$ cat src/rtl/tmr_vote_sequencer.sv
// tmr_vote_sequencer
//   Bit-serial 2-of-3 majority voter for triple-redundant words. One vote
//   cell is reused across the word, LSB first, one bit per clock. The voted
//   word, a per-replica disagreement summary and sticky per-replica fault
//   flags are produced. Fault flags come from consecutive-bad-word counters.
//
//   Parameters
//     WIDTH        word width, >=1 (one vote cycle per bit)
//     FAULT_LIMIT  consecutive mismatching words before a fault sets, >=1
//
//   Ports
//     clk, rst            clock, asynchronous active-high reset
//     in_valid/in_ready   A/B/C triple handshake (ready only in IDLE)
//     A, B, C             replica words 0/1/2
//     out_valid/out_ready result handshake (valid only in DONE)
//     Y                   voted word
//     mismatch[2:0]       replica disagreed on >=1 bit of this word
//     fault[2:0]          sticky per-replica fault
//     busy                not IDLE
//     err_count[15:0]     only with TMR_ERR_CNT_EN: saturating count of
//                         vote cycles with any disagreement
//
//   Build option: define TMR_ERR_CNT_EN to add err_count.

// Consecutive-bad-word tracker for one replica.
module tmr_fault_track #(
  parameter int FAULT_LIMIT = 3
) (
  input  logic clk,
  input  logic rst,
  input  logic upd,
  input  logic bad,
  output logic fault
);
  localparam int CW = $clog2(FAULT_LIMIT + 1);

  logic [CW-1:0] cnt, cnt_nxt;

  always_comb begin
    cnt_nxt = '0;
    if (bad) cnt_nxt = (cnt == CW'(FAULT_LIMIT)) ? cnt : cnt + CW'(1);
  end

  always_ff @(posedge clk or posedge rst) begin
    if (rst) begin
      cnt   <= '0;
      fault <= 1'b0;
    end else if (upd) begin
      cnt <= cnt_nxt;
      if (cnt_nxt == CW'(FAULT_LIMIT)) fault <= 1'b1;
    end
  end
endmodule

module tmr_vote_sequencer #(
  parameter int WIDTH       = 8,
  parameter int FAULT_LIMIT = 3
) (
  input  logic             clk,
  input  logic             rst,
  input  logic             in_valid,
  output logic             in_ready,
  input  logic [WIDTH-1:0] A,
  input  logic [WIDTH-1:0] B,
  input  logic [WIDTH-1:0] C,
  output logic             out_valid,
  input  logic             out_ready,
  output logic [WIDTH-1:0] Y,
  output logic [2:0]       mismatch,
  output logic [2:0]       fault,
  output logic             busy
`ifdef TMR_ERR_CNT_EN
  ,
  output logic [15:0]      err_count
`endif
);
  localparam int IW = (WIDTH > 1) ? $clog2(WIDTH) : 1;

  typedef enum logic [1:0] {IDLE, VOTE, DONE} state_t;

  state_t state, state_nxt;

  logic [WIDTH-1:0] sh_a, sh_b, sh_c;
  logic [IW-1:0]    bit_idx;
  logic             maj, last, accept, vote_en;
  logic [2:0]       bit_mm, mm_fin;
  logic [WIDTH:0]   y_cat;

  // Single majority cell on the current LSBs.
  assign maj    = (sh_a[0] & sh_b[0]) | (sh_b[0] & sh_c[0]) | (sh_c[0] & sh_a[0]);
  assign bit_mm = {sh_c[0] ^ maj, sh_b[0] ^ maj, sh_a[0] ^ maj};
  assign mm_fin = mismatch | bit_mm;
  assign last   = (bit_idx == IW'(WIDTH - 1));
  // New vote enters at the MSB; concatenate-then-drop works for WIDTH=1 too.
  assign y_cat  = {maj, Y};

  always_ff @(posedge clk or posedge rst) begin
    if (rst) state <= IDLE;
    else     state <= state_nxt;
  end

  always_comb begin
    state_nxt = state;
    in_ready  = 1'b0;
    out_valid = 1'b0;
    busy      = 1'b1;
    accept    = 1'b0;
    vote_en   = 1'b0;
    case (state)
      IDLE: begin
        in_ready = 1'b1;
        busy     = 1'b0;
        if (in_valid) begin
          accept    = 1'b1;
          state_nxt = VOTE;
        end
      end
      VOTE: begin
        vote_en = 1'b1;
        if (last) state_nxt = DONE;
      end
      DONE: begin
        out_valid = 1'b1;
        if (out_ready) state_nxt = IDLE;
      end
      default: state_nxt = IDLE;
    endcase
  end

  always_ff @(posedge clk or posedge rst) begin
    if (rst) begin
      sh_a     <= '0;
      sh_b     <= '0;
      sh_c     <= '0;
      bit_idx  <= '0;
      Y        <= '0;
      mismatch <= '0;
    end else if (accept) begin
      sh_a     <= A;
      sh_b     <= B;
      sh_c     <= C;
      bit_idx  <= '0;
      mismatch <= '0;
    end else if (vote_en) begin
      sh_a     <= sh_a >> 1;
      sh_b     <= sh_b >> 1;
      sh_c     <= sh_c >> 1;
      bit_idx  <= bit_idx + IW'(1);
      Y        <= y_cat[WIDTH:1];
      mismatch <= mm_fin;
    end
  end

  // Counters see the final word summary on the edge that enters DONE.
  for (genvar i = 0; i < 3; i++) begin : g_trk
    tmr_fault_track #(.FAULT_LIMIT(FAULT_LIMIT)) u_trk (
      .clk  (clk),
      .rst  (rst),
      .upd  (vote_en & last),
      .bad  (mm_fin[i]),
      .fault(fault[i])
    );
  end

`ifdef TMR_ERR_CNT_EN
  always_ff @(posedge clk or posedge rst) begin
    if (rst)
      err_count <= '0;
    else if (vote_en && (|bit_mm) && (err_count != 16'hFFFF))
      err_count <= err_count + 16'd1;
  end
`endif
endmodule
$ cat config.mk
export PLATFORM = asap7
export DESIGN_NAME = tmr_vote_sequencer
export DESIGN_NICKNAME = d
export VERILOG_FILES = /design/src/rtl/tmr_vote_sequencer.sv
export SDC_FILE = /design/constraint.sdc
export NUM_CORES = 1
export LEC_CHECK = 0
export BUFFER_PORTS_ARGS = -buffer_cell BUFx2_ASAP7_75t_R
export CORE_ASPECT_RATIO = 1.75
export CORE_MARGIN = 0.75
export CORE_UTILIZATION = 41
export CORNER = TC
export CTS_BUF_LIST = BUFx16f_ASAP7_75t_R
export DETAILED_ROUTE_END_ITERATION = 12
export HOLD_SLACK_MARGIN = 2.0
export PLACE_DENSITY = 0.71
export SLEW_MARGIN = 20
export SYNTH_ARGS = -nofsm -noshare
export SYNTH_HDL_FRONTEND = slang
export SYNTH_SLANG_ARGS = --single-unit
$ cat constraint.sdc
# times in ps, capacitances in fF
create_clock -name clk -period 230 [get_ports clk]
set_clock_uncertainty 5 [all_clocks]
set_input_delay 0 -clock clk [delete_from_list [all_inputs] [get_ports clk]]
set_output_delay 0 -clock clk [all_outputs]
set_load 2 [all_outputs]
$ cat asap7_excerpts/config.mk
# Some lines of asap7/config.mk
# The design's config.mk overrides what is set with ?=.
export DONT_USE_CELLS          = *x1p*_ASAP7* *xp*_ASAP7*
export DONT_USE_CELLS          += SDF* ICG*
export MIN_ROUTING_LAYER       ?= M2
export MIN_CLK_ROUTING_LAYER   ?= M4
export MAX_ROUTING_LAYER       ?= M7
$ cat asap7_excerpts/tech.lef
# Some lines of asap7/lef/asap7_tech_1x_201209.lef
LAYER M1
  TYPE ROUTING ;
  DIRECTION VERTICAL ;
  PITCH 0.036 ;
  WIDTH 0.018 ;
END M1
LAYER M2
  TYPE ROUTING ;
  DIRECTION HORIZONTAL ;
  WIDTH 0.018 ;
  PITCH 0.045 0.036 ;
END M2
LAYER M3
  TYPE ROUTING ;
  DIRECTION VERTICAL ;
  PITCH 0.036 ;
  WIDTH 0.018 ;
END M3
LAYER M4
  TYPE ROUTING ;
  DIRECTION HORIZONTAL ;
  PITCH 0.048 ;
  WIDTH 0.024 ;
END M4
LAYER M5
  TYPE ROUTING ;
  DIRECTION VERTICAL ;
  PITCH 0.048 ;
  WIDTH 0.024 ;
END M5
LAYER M6
  TYPE ROUTING ;
  DIRECTION HORIZONTAL ;
  PITCH 0.064 ;
  WIDTH 0.032 ;
END M6
LAYER M7
  TYPE ROUTING ;
  DIRECTION VERTICAL ;
  PITCH 0.064 ;
  WIDTH 0.032 ;
  TYPE ROUTING ;
  DIRECTION VERTICAL ;
END M7
# Some lines of asap7/lef/asap7sc7p5t_28_R_1x_220121a.lef
SITE asap7sc7p5t
  CLASS CORE ;
  SIZE 0.054 BY 0.270 ;
END asap7sc7p5t
$ cat asap7_excerpts/setRC.tcl
# Some lines of asap7/setRC.tcl
# Resistance in kohm and capacitance in fF, per um of wire. Final timing uses extracted values instead.
set_layer_rc -layer M2 -resistance 4.62311E-02 -capacitance 1.84542E-01
set_layer_rc -layer M3 -resistance 3.63251E-02 -capacitance 1.53955E-01
set_layer_rc -layer M4 -resistance 2.03083E-02 -capacitance 1.89434E-01
set_layer_rc -layer M5 -resistance 1.93005E-02 -capacitance 1.71593E-01
set_layer_rc -layer M6 -resistance 1.18619E-02 -capacitance 1.76146E-01
set_layer_rc -layer M7 -resistance 1.25311E-02 -capacitance 1.47030E-01
set_wire_rc -signal -resistance 3.23151E-02 -capacitance 1.73323E-01
set_wire_rc -clock -resistance 5.13971E-02 -capacitance 1.44549E-01
$ cat asap7_excerpts/cells.lib
/* Excerpt of the cell library that the flow read, with its values unchanged. Cells: for some kinds
   of gate, the type with the most instances after synthesis of run 1. It also covers part of the
   worst setup path after synthesis of run 1. Delay tables are given for some arcs of that path. All
   files have the units and conditions of the first. Everything else is left out. */
/* asap7/lib/NLDM/asap7sc7p5t_AO_RVT_TT_nldm_211120.lib.gz */
library (asap7sc7p5t_AO_RVT_TT_nldm_211120) {
  delay_model : table_lookup;
  capacitive_load_unit (1,ff);
  leakage_power_unit : "1pW";
  time_unit : "1ps";
  voltage_unit : "1V";
  nom_temperature : 25;
  nom_voltage : 0.7;
  operating_conditions (PVT_0P7V_25C) {
    process : 1;
    temperature : 25;
    voltage : 0.7;
  }
  cell (AO21x1_ASAP7_75t_R) {
    area : 0.08748;
    leakage_power () {
      value : 121.333;
    }
    pin (Y) {
      direction : output;
      function : "(A1 * A2) + (B)";
    }
    pin (A1) {
      direction : input;
      capacitance : 0.556025;
    }
    pin (A2) {
      direction : input;
      capacitance : 0.57002;
    }
    pin (B) {
      direction : input;
      capacitance : 0.570737;
    }
  }
}
/* asap7/lib/NLDM/asap7sc7p5t_INVBUF_RVT_TT_nldm_220122.lib.gz */
library (asap7sc7p5t_INVBUF_RVT_TT_nldm_211120) {
  cell (INVx1_ASAP7_75t_R) {
    area : 0.04374;
    leakage_power () {
      value : 51.1588;
    }
    pin (Y) {
      direction : output;
      function : "!A";
    }
    pin (A) {
      direction : input;
      capacitance : 0.619928;
    }
  }
}
/* asap7/lib/NLDM/asap7sc7p5t_OA_RVT_TT_nldm_211120.lib.gz */
library (asap7sc7p5t_OA_RVT_TT_nldm_211120) {
  cell (OA21x2_ASAP7_75t_R) {
    area : 0.10206;
    leakage_power () {
      value : 177.822;
    }
    pin (Y) {
      direction : output;
      function : "(A1 * B) + (A2 * B)";
    }
    pin (A1) {
      direction : input;
      capacitance : 0.554684;
    }
    pin (A2) {
      direction : input;
      capacitance : 0.584891;
    }
    pin (B) {
      direction : input;
      capacitance : 0.572654;
    }
  }
}
/* asap7/lib/NLDM/asap7sc7p5t_SEQ_RVT_TT_nldm_220123.lib */
library (asap7sc7p5t_SEQ_RVT_TT_nldm_220123) {
  lu_table_template (delay_template_7x7) {
    variable_1 : input_net_transition;
    variable_2 : total_output_net_capacitance;
  }
  cell (DFFASRHQNx1_ASAP7_75t_R) {
    area : 0.37908;
    leakage_power () {
      value : 288.555;
    }
    pin (QN) {
      direction : output;
      function : "IQN";
      timing () {
        related_pin : "CLK";
        timing_sense : non_unate;
        timing_type : rising_edge;
        cell_fall (delay_template_7x7) {
          index_1 ("5, 10, 20, 40, 80, 160, 320");
          index_2 ("0.72, 1.44, 2.88, 5.76, 11.52, 23.04, 46.08");
          values ( \
            "52.3163, 58.133, 67.2161, 80.6453, 102.26, 141.037, 216.121", \
            "54.0278, 59.8579, 68.9454, 82.3745, 103.994, 142.767, 217.848", \
            "57.3852, 63.2169, 72.3062, 85.7377, 107.359, 146.133, 221.215", \
            "63.0432, 68.8819, 77.9739, 91.4094, 113.046, 151.79, 226.828", \
            "71.2421, 77.1001, 86.1947, 99.6339, 121.274, 160.028, 235.072", \
            "82.509, 88.3227, 97.4044, 110.844, 132.466, 171.227, 246.26", \
            "97.6352, 103.419, 112.47, 125.896, 147.549, 186.348, 261.403" \
          );
        }
      }
    }
    pin (CLK) {
      direction : input;
      capacitance : 0.462899;
    }
    pin (D) {
      direction : input;
      capacitance : 0.561679;
    }
    pin (RESETN) {
      direction : input;
      capacitance : 0.73979;
    }
    pin (SETN) {
      direction : input;
      capacitance : 1.07945;
    }
    ff (IQN,IQNN) {
      clear : "!SETN";
      clocked_on : "CLK";
      next_state : "!D";
      preset : "!RESETN";
    }
  }
}
/* asap7/lib/NLDM/asap7sc7p5t_SIMPLE_RVT_TT_nldm_211120.lib.gz */
library (asap7sc7p5t_SIMPLE_RVT_TT_nldm_211120) {
  lu_table_template (delay_template_7x7_x1) {
    variable_1 : input_net_transition;
    variable_2 : total_output_net_capacitance;
  }
  cell (NAND2x1_ASAP7_75t_R) {
    area : 0.08748;
    pin (Y) {
      direction : output;
      function : "(!A) + (!B)";
      timing () {
        related_pin : "B";
        timing_sense : negative_unate;
        timing_type : combinational;
        cell_rise (delay_template_7x7_x1) {
          index_1 ("5, 10, 20, 40, 80, 160, 320");
          index_2 ("0.72, 1.44, 2.88, 5.76, 11.52, 23.04, 46.08");
          values ( \
            "8.419, 11.4826, 17.3441, 28.825, 51.5979, 97.0323, 187.847", \
            "10.162, 13.1686, 19.0423, 30.5922, 53.3917, 98.8044, 189.635", \
            "13.3084, 16.7799, 22.6515, 34.1504, 57.0868, 102.469, 193.251", \
            "17.7759, 22.5123, 29.8862, 41.8162, 64.6018, 110.272, 200.694", \
            "24.1527, 30.6965, 40.686, 55.8825, 79.3889, 124.63, 215.237", \
            "33.4962, 42.2914, 56.0224, 77.1194, 108.249, 155.287, 246.146", \
            "47.5216, 58.9688, 78.0247, 106.629, 149.89, 212.137, 307.112" \
          );
        }
      }
    }
    pin (A) {
      direction : input;
      capacitance : 0.990183;
    }
    pin (B) {
      direction : input;
      capacitance : 0.990331;
    }
  }
  cell (OR3x1_ASAP7_75t_R) {
    area : 0.08748;
    pin (Y) {
      direction : output;
      function : "(A) + (B) + (C)";
      timing () {
        related_pin : "C";
        timing_sense : positive_unate;
        timing_type : combinational;
        cell_fall (delay_template_7x7_x1) {
          index_1 ("5, 10, 20, 40, 80, 160, 320");
          index_2 ("0.72, 1.44, 2.88, 5.76, 11.52, 23.04, 46.08");
          values ( \
            "27.9606, 31.5357, 37.4773, 47.77, 66.8839, 104.335, 178.991", \
            "29.074, 32.6708, 38.621, 48.8835, 68.0187, 105.477, 180.134", \
            "31.1625, 34.7543, 40.6799, 50.9759, 70.111, 107.56, 182.219", \
            "34.8504, 38.4776, 44.4442, 54.7112, 73.8859, 111.315, 185.969", \
            "40.131, 43.9123, 50.0861, 60.5315, 79.814, 117.305, 191.944", \
            "47.9471, 51.9898, 58.5046, 69.3361, 88.8213, 126.511, 201.259", \
            "60.1479, 64.6324, 71.6151, 82.9485, 102.859, 140.383, 215.225" \
          );
        }
      }
    }
    pin (A) {
      direction : input;
      capacitance : 0.591509;
    }
    pin (B) {
      direction : input;
      capacitance : 0.553062;
    }
    pin (C) {
      direction : input;
      capacitance : 0.553348;
    }
  }
}
---- Word-level counts from Yosys, hierarchy flattened ----
Index checks and enable logic that the tools add are counted.
word-level totals
  input bits .............................. 28
  bits in read-only memories .............. 0
  memories ................................ 0
  RAM bits ................................ 0
  flip-flop bits (word level) ............. 49
  output and inout bits ................... 17
  bits in latches ......................... 0
operators by class
  div/mod/pow operators ................... 0
  shift operators ......................... 0
  reduce and logical (&&, ||, !) cells .... 7
  multiply operators ...................... 0
  order comparisons ....................... 0
  bitwise gates (word level) .............. 11
  add/subtract/negate cells ............... 4
  muxes and demuxes ....................... 26
  equal/unequal tests ..................... 12
operators by type and width
  kind                                                             number
  8-bit 2-to-1 mux                                                 6
  2-bit 2-to-1 mux                                                 9
  2-bit == test, second input constant                             7
  3-bit 2-to-1 mux                                                 4
  2-bit AND reduction                                              4
  2-bit by 1-bit adder with 2-bit output, second input constant    3
  1-bit 2-to-1 mux                                                 6
  2-bit inequality test, second input constant                     3
  2-bit case mux with 3 select lines                               1
  1-bit bitwise AND                                                4
  3-bit by 1-bit adder with 3-bit output, second input constant    1
  3-bit == test, second input constant                             1
  3-bit OR                                                         1
  3-bit AND reduction                                              1
  1-bit bitwise XOR                                                3
  2-bit by 1-bit == test with 1-bit output, second input constant  1
  2-bit logical NOT                                                1
  1-bit OR                                                         2
  2-bit nonzero test                                               1
  1-bit inverter                                                   1

---- Logic depth before layout (Yosys ltp) ----
Gate-level depths: netlist of run 1.
  word-level depth ........................ 8
  depth in mapped cells ................... 6
  gate-level depth less buffers ........... 4

---- Hierarchy ----
Synthesis of run 1 repeated with hierarchy kept, for this count alone.
second synthesis, totals
  cells, all modules ...................... 211
  area total of the unflattened synthesis .. 33.680 sq um
by module, submodules not included
  module              sequential area each (sq um)  area an instance (sq um)  cells each  times used
  tmr_vote_sequencer  15.163                        27.469                    169         1
  tmr_fault_track     1.137                         2.070                     14          3

---- Least setup slack after synthesis of run 1 ----
No wires, ideal clock.
  kind .................................... register -> register
  start point ............................. register bit_idx[0]
  end point ............................... register g_trk[1].u_trk.fault
  arrival ................................. 208.0 ps
  setup slack ............................. -8.6 ps
  cell stages (with the launch flop) ...... 6
  buffers on the path ..................... 1
  library setup time ...................... 25.6 ps
  cell sequence ........................... DFFASRHQNx1 > OR3x1 > OR3x1 > BUFx3 > OR3x1 > NAND2x1
between the ends
  cells in the longest elaborated chain, start to end .. 3
ends and longest elaborated chain
  item                                  RTL line  text
  start, declared                       84        logic [IW-1:0] bit_idx;
  start signal, assigned                148       bit_idx <= bit_idx + IW'(1);
  3-bit == test                         93        assign last = (bit_idx == IW'(WIDTH - 1));
  1-bit bitwise AND                     159       .upd (vote_en & last),
  2-bit AND reduction (no source line)  -
  end signal, assigned                  47        fault <= 1'b0;
  end signal, assigned                  50        if (cnt_nxt == CW'(FAULT_LIMIT)) fault <= 1'b1;
  end, declared                         33        output logic fault
No other way between the ends.
A chain may end at the register's enable or synchronous reset.

---- Worst setup path in the final report of run 1 ----
  start point ............................. register state[1]
  end point ............................... register bit_idx[2]
between the ends
  cells in the longest elaborated chain, start to end .. 3
  elaborated cells on any way between the ends .. 6
ends and longest elaborated chain
  item                                                                           RTL line  text
  start, declared                                                                81        state_t state, state_nxt;
  start signal, assigned                                                         99        else state <= state_nxt;
  2-bit by 1-bit == test with 1-bit output or 2-bit logical NOT (tied branches)  109       case (state)
  1-bit 2-to-1 mux                                                               109
  2-bit nonzero test (no source line) or 3-bit 2-to-1 mux (tied branches)        -
Parallel ways exist; a longest one is shown, timed or not.

---- The excerpt's cells in the synthesized netlist of run 1 ----
cells by type
  cell                           number  area (sq um)
  DFFASRHQNx1                    49      18.575
  INVx1                          46      2.012
  AO21x1                         31      2.712
  OA21x2                         14      1.429
  OR3x1                          14      1.225
  NAND2x1                        5       0.437
  types not in the excerpt (17)  69      7.232
  total                          228     33.621

---- Slew, load and delay along the worst setup path after synthesis of run 1 ----
No wires, ideal clock.
launch
  kind .................................... register -> register
  clock arrival at the launching flip-flop .. 0.0 ps
arcs
  cell         arc        edge in and out  input slew (ps)  output load (fF)  arc delay (ps)
  DFFASRHQNx1  CLK -> QN  rise -> fall     0.0              3.36              67.7
  OR3x1        B -> Y     fall -> fall     41.2             2.10              42.0
  OR3x1        C -> Y     fall -> fall     21.6             0.63              31.0
  BUFx3        A -> Y     fall -> fall     11.8             5.68              24.9
  OR3x1        B -> Y     fall -> fall     17.3             0.99              31.7
  NAND2x1      B -> Y     fall -> rise     14.1             0.56              10.8
end of the path
  arrival ................................. 208.0 ps
  required time ........................... 199.4 ps
  setup slack ............................. -8.6 ps

==> results.yml, run 1 <==
outcome:
  status: "finished, final reports clean"
setup_path:
  arrival_ps: 243
  crit_fanout: 9
  worstSetupStartpointType: "flop"
  cp-end-kind: "flop"
  required_ps: 249
  path_class: "reg2reg"
final_layout:
  antenna-diode-count: 0
  fin_util_pct: 57.6
  fin_nets: 390
  syn_to_final_growth_pct: 38.5
  fin_area_um2: 46.6
  regArea_um2: 18.6
  drive_above_1_share_pct: 34.4
  fillCellCount: 472
  multi_input_area_um2: 12.0
cts:
  cts_buffer_depth: 2
  clock_sinks: 49
  cts.htree.levels: 2
  clock_latency_ps: 41
  cts_root_buf: "BUFx16f"
  clkTransAtPathRegs_ps: 11
  cts_tree: "done"
  cts_buffers: 5
drt:
  wl_per_cell_um: 1.47
  drt_iter0_markers: 51
  antenna_left: 0
  vias_per_cell: 5.69
  drt_pass1_iterations: 4
  wl_um: 662
  num_vias: 2566
  drc_errors: 0
timing:
  fin_crit_ps: 224
  finalHoldViolCount: 0
  rsz0062_at_grt: "false"
  slew_headroom_pct: 54.9
  fmaxAchievable_ghz: 4.46
  finalCritPeriodShare_pct: 97.4
  setup_ws_ps: 5.96
  slew_violations: 0
  worst_pin_slew_ps: 144
  setup_violations: 0
worst_hold_path:
  hold_path_class: "in2async"
placed_design:
  gp_congestion: 0.525
  place_area_um2: 42.3
  port_buffers: 44
  place_ws_ps: -11.8
  dp_hpwl_um: 471
synthesis:
  synth_top_area_share_pct: 55.2
  syn_avg_cell_area_um2: 0.147
  ys_seq_area_share_pct: 55.2
  syn_area_um2: 33.6
  synth_flop_cell: "DFFASRHQNx1"
  synth_area_leaders: "DFFASRHQNx1, AO21x1, AO32x1"
  synthCells: 228
  async_reset_ff_share_pct: 100
  post_synth_num_cell_types: 23
  synth.most_common_cell: "DFFASRHQNx1"
  ys.warnings.count: 1
  synth_area_leader_cell: "DFFASRHQNx1"
  synth_common_cells: "DFFASRHQNx1, INVx1, AO21x1, AO32x1"
  ys_seq_elements: 49
floorplan:
  io_pins: 45
  rows: 44
  start_util_pct: 41.6
  fp.dieArea_um2: 112
  core_area_um2: 80.8
  die_h_um: 13.5
  die_w_um: 8.35
global_routing:
  grt_overflow: 0
  grt_first_pass_wirelength_um: 1090
  grt_use_total_pct: 7.74
  grt_pass1_vias: 2469
  grt_max_degree: 50
power:
  powerDensity_nw_per_um2: 28800
  vdd_ir_drop_max_mv: 7.54
  p_leak_nw: 31.3
run:
  drv_cap: 0
[metrics by stage]
| stage | power (mW) | TNS [ps] | std cells | hold WS [ps] |
|---|---|---|---|---|
| final | 1.34 | 0 | 451 | 1.53 |
| after global routing | 1.39 | 0 | 451 | 5.08 |
| after global placement | 1.07 | -61.1 | 411 | 20.0 |
| after CTS | 1.34 | -0.905 | 449 | 2.84 |
| after detailed placement | 1.08 | -77.2 | 411 | 19.8 |
| after floorplan | 0.927 | -47.1 | 276 | 2.90 |
[state kept, by name, indices dropped and copies added (netlist names)]
signal             cells
Y                      8
bit_idx                3
sh_b                   8
sh_a                   8
state                  2
mismatch               3
g_trk.u_trk.fault      3
g_trk.u_trk.cnt        6
sh_c                   8
[worst max-delay path, cell delays in order (launching register included)]
cell,delay (ps)
DFFASRHQNx1,73
BUFx3,29
INVx4,8
BUFx6f,19
OR4x1,35
NAND2x1,12
AND3x1,25
[power by group]
part           internal, mW  total [mW]  switching, mW
Combinational         0.321       0.639          0.318
Sequential            0.390       0.452         0.0618
Clock                 0.153       0.248         0.0945
Total                 0.864        1.34          0.474
[cells in the final DEF, fill, tap and decap left out, drive strengths merged, types with 4 or more instances in the layout]
master     instances
TIEHI             49
DFFASRHQN         49
AO21              31
OAI22              4
INV               50
AND3               7
NAND2              6
AOI21              5
AND2               4
OR3               15
AO32              21
OA21              14
BUF               97
[layer usage]
layer	part of all wire [%]	routed length, um	up-vias	global-route usage [%]
M3	55	367	123	17.2
M7	0	0	-	0
M2	34	228	1423	15.5
M4	6.6	44	25	2.25
M1	-	-	995	-
M5	3.3	22	0	2.49
M6	0	0	0	0
[final cells by class]
class | instances | area share (%)
Clock buffer | 5 | 3.45
Clock inverter | 3 | 0.345
Inverter | 47 | 4.54
Multi-Input combinational cell | 118 | 25.8
Sequential cell | 49 | 39.9
Tap cell | 88 | 5.51
Tie cell | 49 | 4.60
Timing Repair Buffer | 92 | 15.8
[logic make-up after synthesis]
family	synth area share, %
AO/OA/AOI/OAI	25.7
buffers and inverters	9.37
flip-flops	55.2
other	0.130
AND/OR/NAND/NOR	9.58
[worst paths after layout]
kind,cells after the start,start,slack (ps),to
setup / recovery,6,state[1],6,bit_idx[2]
hold / removal,3,rst,2,Y[6]
setup reg to reg,6,state[1],6,bit_idx[2]
hold reg to reg,1,g_trk[1].u_trk.fault,50,g_trk[1].u_trk.fault
max in group asynchronous,3,rst,186,mismatch[0]
min in group clk,4,A[2],8,sh_a[2]
[what timing repair did]
item / in CTS / in global routing
gates resized for setup: 2 / 2
setup endpoints to repair: 9 / 10
setup buffers: 0 / 1
hold buffers: 30 / 0
endpoints found under the hold margin: 26 / 0
pin swaps: 1 / 1
cloned: 0 / 1
Power figures use the tool's default switching activity.
==> run 2: changes to the inputs <==
--- a/config.mk
+++ b/config.mk
@@ -10,3 +10,3 @@
 export CORE_MARGIN = 0.75
-export CORE_UTILIZATION = 41
+export CORE_UTILIZATION = 51
 export CORNER = TC
@@ -15,3 +15,3 @@
 export HOLD_SLACK_MARGIN = 2.0
-export PLACE_DENSITY = 0.71
+export PLACE_DENSITY = 0.84
 export SLEW_MARGIN = 20
==> constraint.sdc (replaced) <==
# times in ps, capacitances in fF
create_clock -name clk -period 230 [get_ports clk]
set_clock_uncertainty 5 [all_clocks]
set_input_delay 46 -clock clk [delete_from_list [all_inputs] [get_ports clk]]
set_output_delay 46 -clock clk [all_outputs]
set_load 2 [all_outputs]
==> results.yml, run 2 (same netlist as run 1, synthesis figures left out) <==
timing:
  slew_headroom_pct: 77.4
  finalHoldViolCount: 0
  finalCritPeriodShare_pct: 102
  setup_ws_ps: -5.67
  fin_crit_ps: 236
  rsz0062_at_grt: "true"
  setup_violations: 15
  worst_pin_slew_ps: 72.2
  fmaxAchievable_ghz: 4.24
  slew_violations: 0
floorplan:
  io_pins: 45
  rows: 39
  start_util_pct: 52.3
  die_w_um: 7.64
  core_area_um2: 64.3
  fp.dieArea_um2: 93.5
  die_h_um: 12.2
power:
  powerDensity_nw_per_um2: 30700
  power_mw: 1.41
  vdd_ir_drop_max_mv: 7.44
  p_leak_nw: 33.0
placed_design:
  place_area_um2: 41.9
  port_buffers: 44
  gp_congestion: 0.535
  place_inst: 400
  dp_hpwl_um: 479
final_layout:
  layout_common_cells: "DFFASRHQNx1, TIEHIx1, INVx1, BUFx2, AO21x1"
  final_cells: 427
  fin_area_um2: 46.1
  fin_nets: 376
  antenna-diode-count: 0
  fillCellCount: 293
  drive_above_1_share_pct: 33.2
  syn_to_final_growth_pct: 37.3
drt:
  drt_iter0_markers: 37
  drc_errors: 0
  wl_um: 749
  vias_per_cell: 6.25
  antenna_left: 0
  wl_per_cell_um: 1.75
  num_vias: 2668
  drt_pass1_iterations: 4
cts:
  cts_buffer_depth: 2
  clkTransAtPathRegs_ps: 15
  cts_tree: "done"
  cts_buffers: 5
  hold_buffers: 0
  clock_latency_ps: 43
  clock_sinks: 49
  cts_root_buf: "BUFx16f"
  cts.htree.levels: 2
worst_hold_path:
  hold_path_class: "in2async"
outcome:
  failed_checks: "setup timing"
  status: "finished, violations left"
run:
  drv_cap: 0
global_routing:
  grt_use_total_pct: 9.92
  grt_overflow: 0
  grt_first_pass_wirelength_um: 1160
  grt_max_degree: 36
  grt_pass1_vias: 2535
setup_path:
  cp-end-kind: "output pin"
  worstSetupStartpointType: "flop"
  path_class: "reg2out"
  required_ps: 179
  arrival_ps: 185
  crit_fanout: 6
[run 2: through the flow]
step	worst slack, ps	TNS (ps)	hold WS, ps	util (%)
2_1_floorplan	-7.74	-47.1	48.7	-
3_3_place_gp	-4.97	-28.0	50.5	65.1
3_5_place_dp	-6.64	-43.4	50.9	65.1
4_1_cts	-9.38	-33.0	15.4	70.9
5_1_grt	-11.6	-73.2	14.2	71.8
6_report	-5.67	-31.5	9.74	71.8
[run 2: routing by layer]
layer	routed length (um)	GRT usage (%)	vias up
M1	-	-	965
M2	217	18.6	1438
M3	427	23.2	226
M4	69	2.39	39
M5	34	3.93	0
M6	0	0	0
M7	0	0	-
[run 2: power breakdown]
group / switching (mW) / internal [mW]
clock network: 0.0965 / 0.153
logic: 0.348 / 0.365
registers: 0.0627 / 0.389
total: 0.507 / 0.908
[run 2: path summary, 6_finish.rpt]
kind / endpoint / cells past startpoint / slack (ps) / startpoint
worst min register to register: g_trk[1].u_trk.fault / 1 / 51 / g_trk[1].u_trk.fault
worst max-delay path: busy / 4 / -6 / state[0]
min in group clk: sh_a[7] / 2 / 20 / A[7]
worst min-delay path: Y[6] / 2 / 10 / rst
worst max register to register: sh_c[0] / 6 / -5 / state[1]
max in group asynchronous: g_trk[1].u_trk.cnt[1] / 3 / 132 / rst
[run 2: final cells by class]
type	instances	area (um^2)	area share [%]
tie cells	49	2.14	4.64
flip-flops and latches	49	18.6	40.3
repair buffers	79	7.07	15.3
multi-input cells	117	12.2	26.4
well taps	78	2.27	4.93
clock inverters	3	0.175	0.379
clock buffers	5	1.60	3.48
inverters	47	2.14	4.64
[run 2: worst max-delay path, stage by stage (launching register included)]
cell and delay, ps:
DFFASRHQNx1 65, BUFx3 31, AND2x4 23, INVx2 7, BUFx3 17
[run 2: what timing repair did]
| action | 4_1_cts | 5_1_grt |
|---|---|---|
| gates resized for setup | 17 | 10 |
| gates cloned | 3 | 2 |
| pin swaps | 3 | 14 |
| setup buffers | 13 | 3 |
| endpoints found under the setup margin | 16 | 31 |
==> run 3: changes to the inputs <==
- CORE_UTILIZATION: 51 -> 40
- PLACE_DENSITY: 0.84 -> 0.7
==> results.yml, run 3 (same netlist as run 1, synthesis figures left out) <==
outcome:
  status: "finished, violations left"
  failed_checks: "setup timing"
drt:
  wl_per_cell_um: 1.60
  drc_errors: 0
  drt_iter0_markers: 51
  vias_per_cell: 5.79
  drt_pass1_iterations: 4
  antenna_left: 0
  num_vias: 2494
  wl_um: 691
power:
  powerDensity_nw_per_um2: 30400
  power_frac_comb_pct: 49.9
  sequentialPowerShare_pct: 32.4
  netSwitchingPower_mw: 0.487
  clkPwrFrac_pct: 17.7
  vdd_ir_drop_max_mv: 6.42
  p_int_mw: 0.906
  p_leak_nw: 31.7
  p_sw_share_pct: 34.9
  power_mw: 1.39
global_routing:
  grt_use_total_pct: 7.96
  grt_overflow: 0
  grt_max_degree: 38
  grt_pass1_vias: 2415
  grt_first_pass_wirelength_um: 1120
timing:
  whs_ps: 13.3
  rsz0062_at_grt: "true"
  setup_violations: 5
  fin_crit_ps: 240
  worst_pin_slew_ps: 77.4
  finalCritPeriodShare_pct: 105
  slew_violations: 0
  finalHoldViolCount: 0
  setup_ws_ps: -10.5
  slew_headroom_pct: 75.8
  fmaxAchievable_ghz: 4.16
floorplan:
  rows: 44
  die_w_um: 8.43
  fp.dieArea_um2: 115
  io_pins: 45
  die_h_um: 13.6
  start_util_pct: 40.9
  core_area_um2: 82.1
cts:
  cts_root_buf: "BUFx16f"
  cts_buffer_depth: 2
  clock_latency_ps: 41
  hold_buffers: 0
  clock_sinks: 49
  cts_tree: "done"
  clkTransAtPathRegs_ps: 11
  cts.htree.levels: 2
  cts_buffers: 5
final_layout:
  layout_common_cells: "DFFASRHQNx1, TIEHIx1, INVx1"
  syn_to_final_growth_pct: 36.4
  fin_nets: 370
  fin_area_um2: 45.9
  fin_util_pct: 55.9
  drive_above_1_share_pct: 31.5
  antenna-diode-count: 0
placed_design:
  place_area_um2: 42.5
  port_buffers: 44
  gp_congestion: 0.519
  dp_hpwl_um: 507
setup_path:
  crit_fanout: 4
  worstSetupStartpointType: "flop"
  path_class: "reg2out"
  required_ps: 179
  cp-end-kind: "output pin"
  arrival_ps: 189
run:
  drv_cap: 0
worst_hold_path:
  hold_path_class: "in2async"
## run 3: critical path, stage by stage, from the launching register on
cell,delay [ps]
DFFASRHQNx1,82
INVx4,15
BUFx6f,18
AND2x4,18
BUFx6f,16
## run 3: power by group through the flow
stage / Clock, mW / Sequential (mW) / Combinational [mW]
floorplan: 0 / 0.451 / 0.476
global placement: 0 / 0.454 / 0.622
detailed placement: 0 / 0.456 / 0.627
CTS: 0.251 / 0.451 / 0.664
global route: 0.259 / 0.457 / 0.730
finish: 0.247 / 0.451 / 0.695
## run 3: layout make-up
class,instances,area [um^2]
Tie cell,49,2.14
Timing Repair Buffer,72,6.46
Multi-Input combinational cell,118,12.2
Fill cell,448,36.2
Sequential cell,49,18.6
Clock inverter,3,0.175
Clock buffer,5,1.60
Tap cell,88,2.57
Inverter,47,2.14
## run 3: timing repair
item / 4_1_cts / 5_1_grt
cloned: 0 / 1
gates resized for setup: 12 / 14
pin swaps: 3 / 7
endpoints found under the setup margin: 11 / 34
setup buffers: 7 / 2
## run 3: stage by stage
stage / setup slack (ps) / setup TNS, ps / cells
2_1_floorplan: -7.74 / -47.1 / 276
3_3_place_gp: -2.03 / -4.62 / 414
3_5_place_dp: -3.14 / -8.58 / 414
4_1_cts: -8.97 / -37.1 / 428
5_1_grt: -16.3 / -91.4 / 431
6_report: -10.5 / -23.3 / 431
## run 3: final timing paths
kind | startpoint | endpoint | slack (ps) | cells after the start
worst max-delay path | state[1] | out_valid | -10 | 4
worst min-delay path | rst | Y[5] | 13 | 2
worst max register to register | state[1] | sh_c[7] | -4 | 5
worst min register to register | g_trk[2].u_trk.fault | g_trk[2].u_trk.fault | 50 | 1
max in group asynchronous | rst | sh_c[6] | 129 | 3
min in group clk | C[7] | sh_c[7] | 23 | 2
## run 3: metal layers
layer	GRT usage (%)	routed length, um
M7	0	0
M2	16.1	227
M4	2.53	55
M5	2.88	25
M3	17.2	382
M6	0	0
